[config.mk]
export PLATFORM = ihp-sg13g2
export DESIGN_NAME = norm_divider
export DESIGN_NICKNAME = d
export VERILOG_FILES = /design/src/rtl/norm_divider.sv
export SDC_FILE = /design/constraint.sdc
export NUM_CORES = 1
export LEC_CHECK = 0
export ABC_AREA = 1
export BUFFER_PORTS_ARGS = -buffer_cell sg13g2_buf_2
export CAP_MARGIN = 0
export CELL_PAD_IN_SITES_DETAIL_PLACEMENT = 0
export CELL_PAD_IN_SITES_GLOBAL_PLACEMENT = 1
export CORE_MARGIN = 20
export CORE_UTILIZATION = 45
export CTS_BUF_LIST = sg13g2_buf_4 sg13g2_buf_8
export DETAILED_ROUTE_END_ITERATION = 12
export HOLD_SLACK_MARGIN = 0.06
export PLACE_DENSITY = 0.91
export SETUP_SLACK_MARGIN = 0.4
export SLEW_MARGIN = 20
export SYNTH_ARGS = -nofsm -noshare
export SYNTH_HDL_FRONTEND = slang
export SYNTH_SLANG_ARGS = --single-unit
[constraint.sdc]
create_clock -name clk -period 3.7 [get_ports clk]
set_input_delay 0 -clock clk [delete_from_list [all_inputs] [get_ports clk]]
set_output_delay 0 -clock clk [all_outputs]
set_load 0.05 [all_outputs]
[src/rtl/norm_divider.sv]
// Multi-cycle 32-bit DIV/DIVU divider; uses external CLZ counts to pre-align the
// divisor so only the quotient bits that can be non-zero are iterated.
module norm_divider (
  input  logic        clk,
  input  logic        rst_n,
  input  logic        start,
  input  logic        is_signed,
  input  logic [31:0] dividend,
  input  logic [31:0] divisor,
  output logic [31:0] clz_a_src,
  output logic [31:0] clz_b_src,
  input  logic [31:0] clz_a_cnt,
  input  logic [31:0] clz_b_cnt,
  output logic        busy,
  output logic        done,
  output logic [31:0] q,
  output logic [31:0] r,
  output logic        dbz
);

  // state | meaning
  // IDLE  | wait for start, latch magnitudes and pick shortcut or iteration
  // CALC  | one restoring step per cycle, iter counts down to zero
  // SIGN  | apply sign fix-up and register q/r/dbz
  // DONE  | one-cycle done pulse
  localparam logic [1:0] ST_IDLE = 2'd0;
  localparam logic [1:0] ST_CALC = 2'd1;
  localparam logic [1:0] ST_SIGN = 2'd2;
  localparam logic [1:0] ST_DONE = 2'd3;

  logic [1:0]  state;
  logic [31:0] rem_w;
  logic [31:0] quo_w;
  logic [32:0] div_w;
  logic [5:0]  iter;
  logic        sign_q;
  logic        sign_r;
  logic        dbz_w;

  logic        neg_a;
  logic        neg_b;
  logic [5:0]  clz_a;
  logic [5:0]  clz_b;
  logic [5:0]  shift_k;
  logic        rem_ge;
  logic        unused_cnt_bits;

  assign neg_a     = is_signed & dividend[31];
  assign neg_b     = is_signed & divisor[31];
  // Two's-complement negate; 0x80000000 maps to itself, which is its unsigned magnitude.
  assign clz_a_src = neg_a ? (32'd0 - dividend) : dividend;
  assign clz_b_src = neg_b ? (32'd0 - divisor) : divisor;
  assign clz_a     = clz_a_cnt[5:0];
  assign clz_b     = clz_b_cnt[5:0];
  assign shift_k   = clz_b - clz_a;
  assign rem_ge    = {1'b0, rem_w} >= div_w;
  assign unused_cnt_bits = ^{clz_a_cnt[31:6], clz_b_cnt[31:6]};

  assign busy = (state == ST_CALC) || (state == ST_SIGN);
  assign done = (state == ST_DONE);

  always_ff @(posedge clk) begin
    if (!rst_n) begin
      state  <= ST_IDLE;
      rem_w  <= '0;
      quo_w  <= '0;
      div_w  <= '0;
      iter   <= '0;
      sign_q <= 1'b0;
      sign_r <= 1'b0;
      dbz_w  <= 1'b0;
      q      <= '0;
      r      <= '0;
      dbz    <= 1'b0;
    end else begin
      case (state)
        ST_IDLE: begin
          if (start) begin
            sign_q <= neg_a ^ neg_b;
            sign_r <= neg_a;
            dbz_w  <= 1'b0;
            quo_w  <= '0;
            rem_w  <= clz_a_src;
            if (clz_b_src == 32'd0) begin
              quo_w  <= 32'hFFFF_FFFF;
              rem_w  <= dividend;
              sign_q <= 1'b0;
              sign_r <= 1'b0;
              dbz_w  <= 1'b1;
              state  <= ST_SIGN;
            end else if (clz_a > clz_b) begin
              state <= ST_SIGN;
            end else begin
              div_w <= {1'b0, clz_b_src} << shift_k;
              iter  <= shift_k + 6'd1;
              state <= ST_CALC;
            end
          end
        end
        ST_CALC: begin
          if (rem_ge) rem_w <= rem_w - div_w[31:0];
          quo_w <= {quo_w[30:0], rem_ge};
          div_w <= div_w >> 1;
          iter  <= iter - 6'd1;
          if (iter == 6'd1) state <= ST_SIGN;
        end
        ST_SIGN: begin
          q     <= sign_q ? (32'd0 - quo_w) : quo_w;
          r     <= sign_r ? (32'd0 - rem_w) : rem_w;
          dbz   <= dbz_w;
          state <= ST_DONE;
        end
        default: state <= ST_IDLE;
      endcase
    end
  end

endmodule

==> results of run 1 <==
## cells in the final DEF (no fill, tap or decap), types with 3 or more instances in the layout
cell	synthesis	routed
sg13g2_a21oi_1	268	261
sg13g2_o21ai_1	254	254
sg13g2_nand2_1	266	251
sg13g2_buf_2	26	213
sg13g2_inv_1	194	205
sg13g2_buf_1	124	189
sg13g2_nor2_1	187	177
sg13g2_tiehi	1	173
sg13g2_dfrbpq_1	173	168
sg13g2_xnor2_1	121	121
sg13g2_buf_8	22	56
sg13g2_nand3_1	52	52
sg13g2_a21oi_2	44	51
sg13g2_a22oi_1	44	44
sg13g2_nand2_2	21	36
sg13g2_nor2_2	23	33
sg13g2_dlygate4sd3_1	0	29
sg13g2_nor2b_1	28	28
sg13g2_nand2b_1	29	27
sg13g2_xor2_1	25	25
sg13g2_a221oi_1	16	16
sg13g2_and2_1	15	15
sg13g2_a21o_1	15	15
sg13g2_nor3_1	11	10
sg13g2_inv_4	8	9
sg13g2_inv_2	7	8
sg13g2_nor3_2	7	8
sg13g2_nand3b_1	7	7
sg13g2_dfrbpq_2	0	5
sg13g2_nand4_1	4	4
sg13g2_mux2_1	3	3
sg13g2_nand2b_2	1	3
sg13g2_or2_1	3	3
sg13g2_buf_4	12	3
## path summary, 6_finish.rpt
| kind | start | endpoint | depth (start not counted) |
|---|---|---|---|
| max | dividend[4] | clz_a_src[28] | 28 |
| min | start | sign_r$_SDFFE_PN0P_ | 4 |
| max reg2reg | rem_w[0]$_SDFFE_PN0P_ | rem_w[2]$_SDFFE_PN0P_ | 38 |
| min reg2reg | dbz_w$_SDFFE_PN0P_ | dbz$_SDFFE_PN0P_ | 2 |
## where the power goes
part	total, W	internal [W]	switching [W]
sequential	0.00345	0.00315	0.000293
combinational	0.00362	0.00130	0.00232
clock	0.00157	0.000980	0.000587
## worst max-delay path, delay by kind of cell
family / cells / cell delay, ps
buffers and inverters: 8 / 1010
and+or+nand+nor: 18 / 1800
AOI/OAI and AO/OA: 1 / 120
xor gates and xnor gates: 1 / 190
## metrics by stage
stage / total power, W / setup slack [ps] / hold slack [ps]
after floorplan: 0.00604 / 814 / 159
after global placement: 0.00669 / 386 / 210
after detailed placement: 0.00677 / 290 / 214
after CTS: 0.00838 / 407 / 61.1
after global routing: 0.00914 / 357 / 70.3
final: 0.00863 / 567 / 84.0
## flip-flops by register name, summed over array words and instances, names as in the netlist
signal and flops:
quo_w 32, rem_w 32, div_w 33, sign_q 1, iter 6, sign_r 1, dbz_w 1, q 32
state 2, dbz 1, r 32
## cell families (layout without fill, tap and decap cells)
kind of cell    count (synthesis)  after routing  share of synthesized area, %
flops                         173            173                          33.4
buf+inv                       395            714                          12.2
compound gates                641            641                          24.8
xor+xnor                      146            146                          8.36
other cells                     1            173                        0.0286
simple gates                  657            657                          21.0
mux                             3              3                         0.215
## metal layers
layer / vias to the layer above / routed length (um) / GRT usage, %
Metal1: 7501 / - / -
Metal2: 6437 / 28600 / 22.4
Metal3: 345 / 28300 / 17.1
Metal4: 0 / 2000 / 0.0729
Metal5: - / 0 / 0
## what timing repair did
| action | CTS | global route |
|---|---|---|
| pin swaps | 0 | 14 |
| hold endpoints to repair | 41 | 0 |
| hold buffers | 29 | 0 |
| resized for setup | 4 | 60 |
| setup buffers | 2 | 38 |
| endpoints found under the setup margin | 27 | 87 |
## final cells by class
| type | instances | area (um^2) |
|---|---|---|
| repair buffers | 442 | 4030 |
| fillers | 3226 | 25400 |
| inverters | 210 | 1220 |
| flip-flops and latches | 173 | 8480 |
| tie cells | 173 | 1260 |
| clock buffers | 49 | 1160 |
| clock inverters | 13 | 70.8 |
| multi-input cells | 1447 | 13900 |
==> results.toml, run 1 <==
[clock_tree]
numClockSinks = 173
cts_inserted_buffers = 49
tritoncts = "built"
cts_max_level = 5
cts.path.max_buffers = 3
clockRootBuffer = "sg13g2_buf_8"
clkTransAtPathRegs_ps = 30
worstSkewPairLatency_ps = 310

[min_path]
type_of_the_worst_min_delay_path = "in2reg"

[final_layout]
num-nets-final = 2628
design_area_um2 = 30100
post-route-util_pct = 54.2
final_cell_count_no_fill = 2507
n_antenna_cell = 0
growth_of_design_area_from_synthesis_to_finish_pct = 18.9
post_route_cells_drive_above_1_share_pct = 17.1

[synthesis]
yosysTopAreaCellShare_pct = 33.4
post_synth_num_cell_types = 37
synth.yosys.warnings = 1
netlist_instances = 2016
synth_area_um2 = 25300
post_synth.cell_area_avg_um2 = 12.6
commonest_cells_post_synth = "268 x sg13g2_a21oi_1, 266 x sg13g2_nand2_1, 254 x sg13g2_o21ai_1, 194 x sg13g2_inv_1, 187 x sg13g2_nor2_1"
synth.ff_latch_count = 173
synth.most_common_cell = "sg13g2_a21oi_1"
yosys-top-cells-area = "sg13g2_dfrbpq_1 33%, sg13g2_a21oi_1 9.6%, sg13g2_o21ai_1 9.1%"
synth.largest_area_cell = "sg13g2_dfrbpq_1"
synth_top_flop_cell = "sg13g2_dfrbpq_1"
register_area_share_after_synthesis_pct = 33.4

[power]
peakVddDrop_uv = 4350
power_density_nw_per_um2 = 286
power.leakage_nw = 1740

[global_routing]
gr-usage-all-layers_pct = 9.75
grt_pass1_vias = 14000
grt_antenna_before_repair = 0
globalRouteOverflowTotal = 0
grt_pass1_wl_mm = 90.1
grt_start_max_net_pins = 17

[floorplan]
dieArea_um2 = 76900
num_io_pins = 263
die_height_um = 277
design.core.area_um2 = 55600
floorplan.initialDensity_pct = 45.6
tap-cell-count = 0
dieWidth_um = 277
row_count = 62

[placed_design]
io_buffer_count = 210
gpl.final_weighted_congestion = 0.567
placed_area_um2 = 27800
hpwlAfterDp_mm = 47.9
place.detailed.instances = 2376

[setup_path]
critPathKind = "in2out"
cp-start-kind = "input port"
cp_data_arrival_time_ps = 3130
crit_path_end_kind = "primary output"
rrSetupSlack_ps = 640
critPathMostFrequentCell = "sg13g2_nor2_2"
worst_ep_required_time_ps = 3700
max_stage_delay_ps = 370
crit_path_max_fanout = 4
crit_slowest_cell = "sg13g2_dlygate4sd3_1"

[timing]
worst_slew_margin_rel_pct = 75.1
grt_setup_unrepaired = "no"
finalCritPeriodShare_pct = 84.7
max_frequency_mhz = 319
drv_fanout = 1
tightestPinTransition_ps = 624
fin_tns_setup_ps = 0
final_count_of_hold_timing_violations = 0
final.min_clock_period_ps = 3130
timing.final.setup_violations = 0
skew_ps = 8.59
finalMaxSlewViolations = 0

[run]
max-cap-violations = 0

[route]
drt-total-wl_mm = 58.9
detailroute.via_count = 14300
viasPerCell = 5.70
dr.first_iter.drc_count = 678
ant_nets_after_route = 0
drc_errors = 0
first_pass_iters = 5
wl_per_cell_um = 23.5

[run_status]
outcome = "finished with violations"
failed_checks = "fanout limit"
(Power assumes the default switching activity.)
==> run 2: changes to the inputs <==
--- a/config.mk
+++ b/config.mk
@@ -11,11 +11,11 @@
 export CELL_PAD_IN_SITES_DETAIL_PLACEMENT = 0
 export CELL_PAD_IN_SITES_GLOBAL_PLACEMENT = 1
 export CORE_MARGIN = 20
-export CORE_UTILIZATION = 45
+export CORE_UTILIZATION = 40
 export CTS_BUF_LIST = sg13g2_buf_4 sg13g2_buf_8
 export DETAILED_ROUTE_END_ITERATION = 12
 export HOLD_SLACK_MARGIN = 0.06
-export PLACE_DENSITY = 0.91
+export PLACE_DENSITY = 0.86
 export SETUP_SLACK_MARGIN = 0.4
 export SLEW_MARGIN = 20
 export SYNTH_ARGS = -nofsm -noshare
==> constraint.sdc (replaced) <==
create_clock -name clk -period 2.6 [get_ports clk]
set_input_delay 0 -clock clk [delete_from_list [all_inputs] [get_ports clk]]
set_output_delay 0 -clock clk [all_outputs]
set_load 0.05 [all_outputs]
==> results.toml, run 2 (synthesized netlist as in run 1, its figures left out) <==
[run_status]
outcome = "finished with violations"
failed_checks = "fanout limit, setup timing"

[floorplan]
floorplan.initialDensity_pct = 41.0
tap-cell-count = 0
row_count = 65
num_io_pins = 263
dieWidth_um = 292
design.core.area_um2 = 61800
die_height_um = 292
dieArea_um2 = 85100

[setup_path]
cp-start-kind = "input port"
critPathKind = "in2reg"
crit_path_end_kind = "flop"
crit_slowest_cell = "sg13g2_or2_1"
worst_ep_required_time_ps = 2760
critPathMostFrequentCell = "sg13g2_buf_1"
crit_path_max_fanout = 2
cp_data_arrival_time_ps = 3780
max_stage_delay_ps = 180
rrSetupSlack_ps = -920

[final_layout]
n_antenna_cell = 0
post_route_cells_drive_above_1_share_pct = 25.0
filler_cell_count = 3119
largest_register_ffs = 33
growth_of_design_area_from_synthesis_to_finish_pct = 50.8
final_cell_count_no_fill = 3195
mostFrequentLayoutCell = "sg13g2_buf_1"
register_with_the_most_flip_flops = "div_w"
design_area_um2 = 38200
layout.cells.most_common_list = "692 x sg13g2_buf_1, 303 x sg13g2_buf_2, 254 x sg13g2_o21ai_1"
num-nets-final = 3316

[min_path]
type_of_the_worst_min_delay_path = "in2reg"

[route]
first_pass_iters = 5
highest_routing_layer_actually_used = "Metal5"
wl_metal2_mm = 38.3
wl_per_cell_um = 26.0
dr.first_iter.drc_count = 1367
drt-total-wl_mm = 83.0
drc_errors = 0
ant_nets_after_route = 0
detailroute.via_count = 18700
metal3RoutedLength_mm = 34.3
viasPerCell = 5.84
metal4WireLength_mm = 10.0

[placed_design]
gpl.final_weighted_congestion = 0.564
io_buffer_count = 210
place.detailed.instances = 2603
hpwlAfterDp_mm = 52.0
placed_area_um2 = 30000

[clock_tree]
cts_inserted_buffers = 49
cts.path.max_buffers = 3
worstSkewPairLatency_ps = 320
clkTransAtPathRegs_ps = 40
cts_max_level = 5
tritoncts = "built"
clockRootBuffer = "sg13g2_buf_8"
numClockSinks = 173

[timing]
skew_ps = 14.9
drv_fanout = 1
max_frequency_mhz = 276
grt_setup_unrepaired = "yes"
worst_hold_slack_ps = 104
fin_tns_setup_ps = -52290
final.min_clock_period_ps = 3620
tightestPinTransition_ps = 538
finalCritPeriodShare_pct = 139
final_count_of_hold_timing_violations = 0
finalMaxSlewViolations = 0
worst_slew_margin_rel_pct = 78.5
timing.final.setup_violations = 146
timing.final.ws_setup_ps = -1020

[global_routing]
grt_antenna_before_repair = 0
grt_pass1_vias = 16900
globalRouteOverflowTotal = 0
grt_start_max_net_pins = 17
grt_pass1_wl_mm = 114
gr-usage-all-layers_pct = 11.3

[power]
peakVddDrop_uv = 9890
power_density_nw_per_um2 = 410
power.leakage_nw = 1790

[run]
max-cap-violations = 0
[run 2: changes by cell type in the layout (fill, tap and decap cells not counted), sizes merged]
cell / delta
buf: +693
dlygate4sd3: -5
[run 2: per-layer routing]
metal,track usage (%),vias to the layer above
Metal5,0,-
Metal3,17.9,1278
Metal4,1.40,54
Metal1,-,8879
Metal2,26.9,8462
[run 2: worst max-delay path: cells and delay by family]
kind / cells / cell delay (ps)
simple gates: 11 / 1310
compound gates: 1 / 110
buf+inv: 30 / 2200
xor+xnor: 1 / 140
[run 2: timing repair]
item | 4_1_cts | 5_1_grt
hold buffers | 24 | 0
hold endpoints to repair | 28 | 0
pin swaps | 71 | 148
resized for setup | 186 | 294
setup buffers | 413 | 93
endpoints found under the setup margin | 145 | 167
[run 2: final timing paths]
kind | from | to | cells past startpoint
max | dividend[2] | rem_w[11]$_SDFFE_PN0P_ | 43
min | divisor[30] | dbz_w$_SDFFE_PN0P_ | 6
max reg2reg | rem_w[1]$_SDFFE_PN0P_ | rem_w[8]$_SDFFE_PN0P_ | 41
min reg2reg | dbz_w$_SDFFE_PN0P_ | dbz$_SDFFE_PN0P_ | 2
[run 2: where the power goes]
group	switching (W)	internal (W)
sequential	0.000424	0.00449
clock	0.000869	0.00140
combinational	0.00465	0.00383
[run 2: area by class of cell]
| type | instances | area (um^2) | area share [%] |
|---|---|---|---|
| Sequential cell | 173 | 8490 | 22.2 |
| Tie cell | 173 | 1260 | 3.28 |
| Clock buffer | 49 | 1160 | 3.02 |
| Timing Repair Buffer | 1130 | 11300 | 29.6 |
| Clock inverter | 13 | 70.8 | 0.185 |
| Inverter | 210 | 1350 | 3.53 |
| Multi-Input combinational cell | 1447 | 14600 | 38.2 |
[run 2: through the flow]
| step | total power, W | worst slack, ps | utilization (%) |
|---|---|---|---|
| after floorplan | 0.00879 | -207 | - |
| after global placement | 0.0103 | -504 | 48.5 |
| after detailed placement | 0.0104 | -528 | 48.5 |
| after CTS | 0.0143 | -297 | 58.4 |
| after global routing | 0.0164 | -1140 | 61.8 |
| final | 0.0157 | -1020 | 61.8 |
==> run 3: changes to the inputs <==
--- a/config.mk
+++ b/config.mk
@@ -16,7 +16,7 @@
 export DETAILED_ROUTE_END_ITERATION = 12
 export HOLD_SLACK_MARGIN = 0.06
 export PLACE_DENSITY = 0.86
-export SETUP_SLACK_MARGIN = 0.4
+export SETUP_SLACK_MARGIN = 0.02
 export SLEW_MARGIN = 20
 export SYNTH_ARGS = -nofsm -noshare
 export SYNTH_HDL_FRONTEND = slang
==> results.toml, run 3 (synthesized netlist as in run 1, its figures left out) <==
[floorplan]
num_io_pins = 263
dieWidth_um = 292
dieArea_um2 = 85100
die_height_um = 292
row_count = 65
tap-cell-count = 0
design.core.area_um2 = 61800
floorplan.initialDensity_pct = 41.0

[timing]
timing.final.setup_violations = 107
grt_setup_unrepaired = "yes"
worst_slew_margin_rel_pct = 81.5
worst_hold_slack_ps = 91.1
max_frequency_mhz = 281
drv_fanout = 1
final_count_of_hold_timing_violations = 0
final.min_clock_period_ps = 3560
finalCritPeriodShare_pct = 137
finalMaxSlewViolations = 0
skew_ps = 11.5
timing.final.ws_setup_ps = -960
tightestPinTransition_ps = 465

[global_routing]
globalRouteOverflowTotal = 0
grt_pass1_wl_mm = 119
gr-usage-all-layers_pct = 11.8
grt_start_max_net_pins = 17
grt_pass1_vias = 17800
grt_antenna_before_repair = 0

[setup_path]
crit_path_max_fanout = 4
cp-start-kind = "flop"
cp_data_arrival_time_ps = 3750
max_stage_delay_ps = 220
crit_path_end_kind = "flop"
rrSetupSlack_ps = -960
worst_ep_required_time_ps = 2790
ff_to_ff_start = "rem_w[1]$_SDFFE_PN0P_"
crit_slowest_cell = "sg13g2_dfrbpq_2"
critPathMostFrequentCell = "sg13g2_buf_1"
timing.rr.end = "rem_w[13]$_SDFFE_PN0P_"
critPathKind = "reg2reg"
worstRegToRegCells = 40

[route]
viasPerCell = 5.77
detailroute.via_count = 17800
drc_errors = 0
ant_nets_after_route = 0
first_pass_iters = 5
drt-total-wl_mm = 79.2
wl_per_cell_um = 25.7
dr.first_iter.drc_count = 1356

[placed_design]
io_buffer_count = 210
place.detailed.instances = 2606
hpwlAfterDp_mm = 52.3
gpl.final_weighted_congestion = 0.560

[final_layout]
num-nets-final = 3200
final_cell_count_no_fill = 3079
n_antenna_cell = 0
growth_of_design_area_from_synthesis_to_finish_pct = 43.7
area_taken_by_multi_input_logic_gates_um2 = 14300
post_route_cells_drive_above_1_share_pct = 21.0
register_with_the_most_flip_flops = "div_w"
largest_register_ffs = 33
layout.cells.most_common_list = "668 x sg13g2_buf_1, 254 x sg13g2_o21ai_1, 239 x sg13g2_a21oi_1"
mostFrequentLayoutCell = "sg13g2_buf_1"
filler_cell_count = 3229
regArea_um2 = 8490

[run_status]
failed_checks = "fanout limit, setup timing"
outcome = "finished with violations"

[clock_tree]
cts_max_level = 5
cts.path.max_buffers = 3
clkTransAtPathRegs_ps = 30
numClockSinks = 173
tritoncts = "built"
cts_inserted_buffers = 49
worstSkewPairLatency_ps = 320
clockRootBuffer = "sg13g2_buf_8"

[min_path]
type_of_the_worst_min_delay_path = "in2reg"
min_path_cells = 5
holdPathEnd = "dbz_w$_SDFFE_PN0P_"
worst_hold_startpoint = "divisor[30]"

[power]
power_density_nw_per_um2 = 433
peakVddDrop_uv = 13100
share_clk_of_total_power_pct = 14.4
power.leakage_nw = 1870
cellInternalPower_w = 0.00969
p_sw_w = 0.00609
swShare_pct = 38.6
sequential_cell_fraction_of_total_power_pct = 31.1
pwr-share-comb_pct = 54.5

[run]
max-cap-violations = 0
[run 3: cell types whose count changed in the layout (fill, tap and decap cells not counted), moves of 7 or more]
cell	before	now
sg13g2_a21oi_1	203	239
sg13g2_a21oi_2	109	73
sg13g2_buf_1	692	668
sg13g2_buf_16	28	21
sg13g2_buf_2	303	234
sg13g2_buf_8	122	104
sg13g2_nand2_1	195	209
sg13g2_nand2_2	92	78
sg13g2_nor2_1	139	154
sg13g2_nor2_2	71	56
[run 3: what timing repair did]
action                     CTS  global route
hold buffers                22             1
setup buffers              541           133
pin swaps                   62           110
cloned                       0             0
hold endpoints to repair    31             1
resized for setup          134           164
setup endpoints to repair   67           155
[run 3: worst max-delay path by stage]
stage | start | end | slack [ps] | cells after the start
5_1_grt | rem_w[1]$_SDFFE_PN0P_ | rem_w[11]$_SDFFE_PN0P_ | -1110 | 41
6_report | rem_w[1]$_SDFFE_PN0P_ | rem_w[13]$_SDFFE_PN0P_ | -960 | 40
3_3_place_gp | dividend[2] | rem_w[31]$_SDFFE_PN0P_ | -570 | 35
4_1_cts | dividend[1] | clz_a_src[20] | -320 | 39
2_1_floorplan | dividend[2] | rem_w[30]$_SDFFE_PN0P_ | -210 | 33
3_5_place_dp | dividend[2] | rem_w[30]$_SDFFE_PN0P_ | -600 | 34
[run 3: final cells by class]
class | count | share of cell area (%)
Clock inverter | 13 | 0.194
Tie cell | 173 | 3.45
Timing Repair Buffer | 1014 | 26.9
Sequential cell | 173 | 23.3
Clock buffer | 49 | 3.17
Inverter | 210 | 3.66
Multi-Input combinational cell | 1447 | 39.4
[run 3: per-layer routing]
layer / track usage (%) / wire (um) / vias up
Metal2: 28.0 / 36700 / 7980
Metal5: 0 / 188 / -
Metal1: - / - / 8633
Metal3: 18.3 / 33600 / 1106
Metal4: 1.96 / 8720 / 36
[run 3: critical path: cells and delay by family (launching register included)]
family                 cells  cell delay (ps)
and+or+nand+nor           17             1490
buffers and inverters     20             1480
AOI/OAI and AO/OA          3              240
DFF                        1              220
[run 3: power by group through the flow]
stage / registers, W / clock network, W / logic (W)
2_1_floorplan: 0.00504 / 0 / 0.00367
3_3_place_gp: 0.00488 / 0 / 0.00542
3_5_place_dp: 0.00491 / 0 / 0.00553
4_1_cts: 0.00489 / 0.00226 / 0.00737
5_1_grt: 0.00497 / 0.00239 / 0.00931
6_report: 0.00491 / 0.00227 / 0.00860
[run 3: through the flow]
stage          setup slack, ps  util, %  area, um^2  power (W)  setup TNS, ps
2_1_floorplan             -207        -       26900    0.00871          -3880
3_3_place_gp              -571     48.7       30100     0.0103         -27010
3_5_place_dp              -602     48.7       30100     0.0104         -36450
4_1_cts                   -318     58.5       36100     0.0145         -12160
5_1_grt                  -1110     58.9       36400     0.0167         -62040
6_report                  -960     58.9       36400     0.0158         -37160
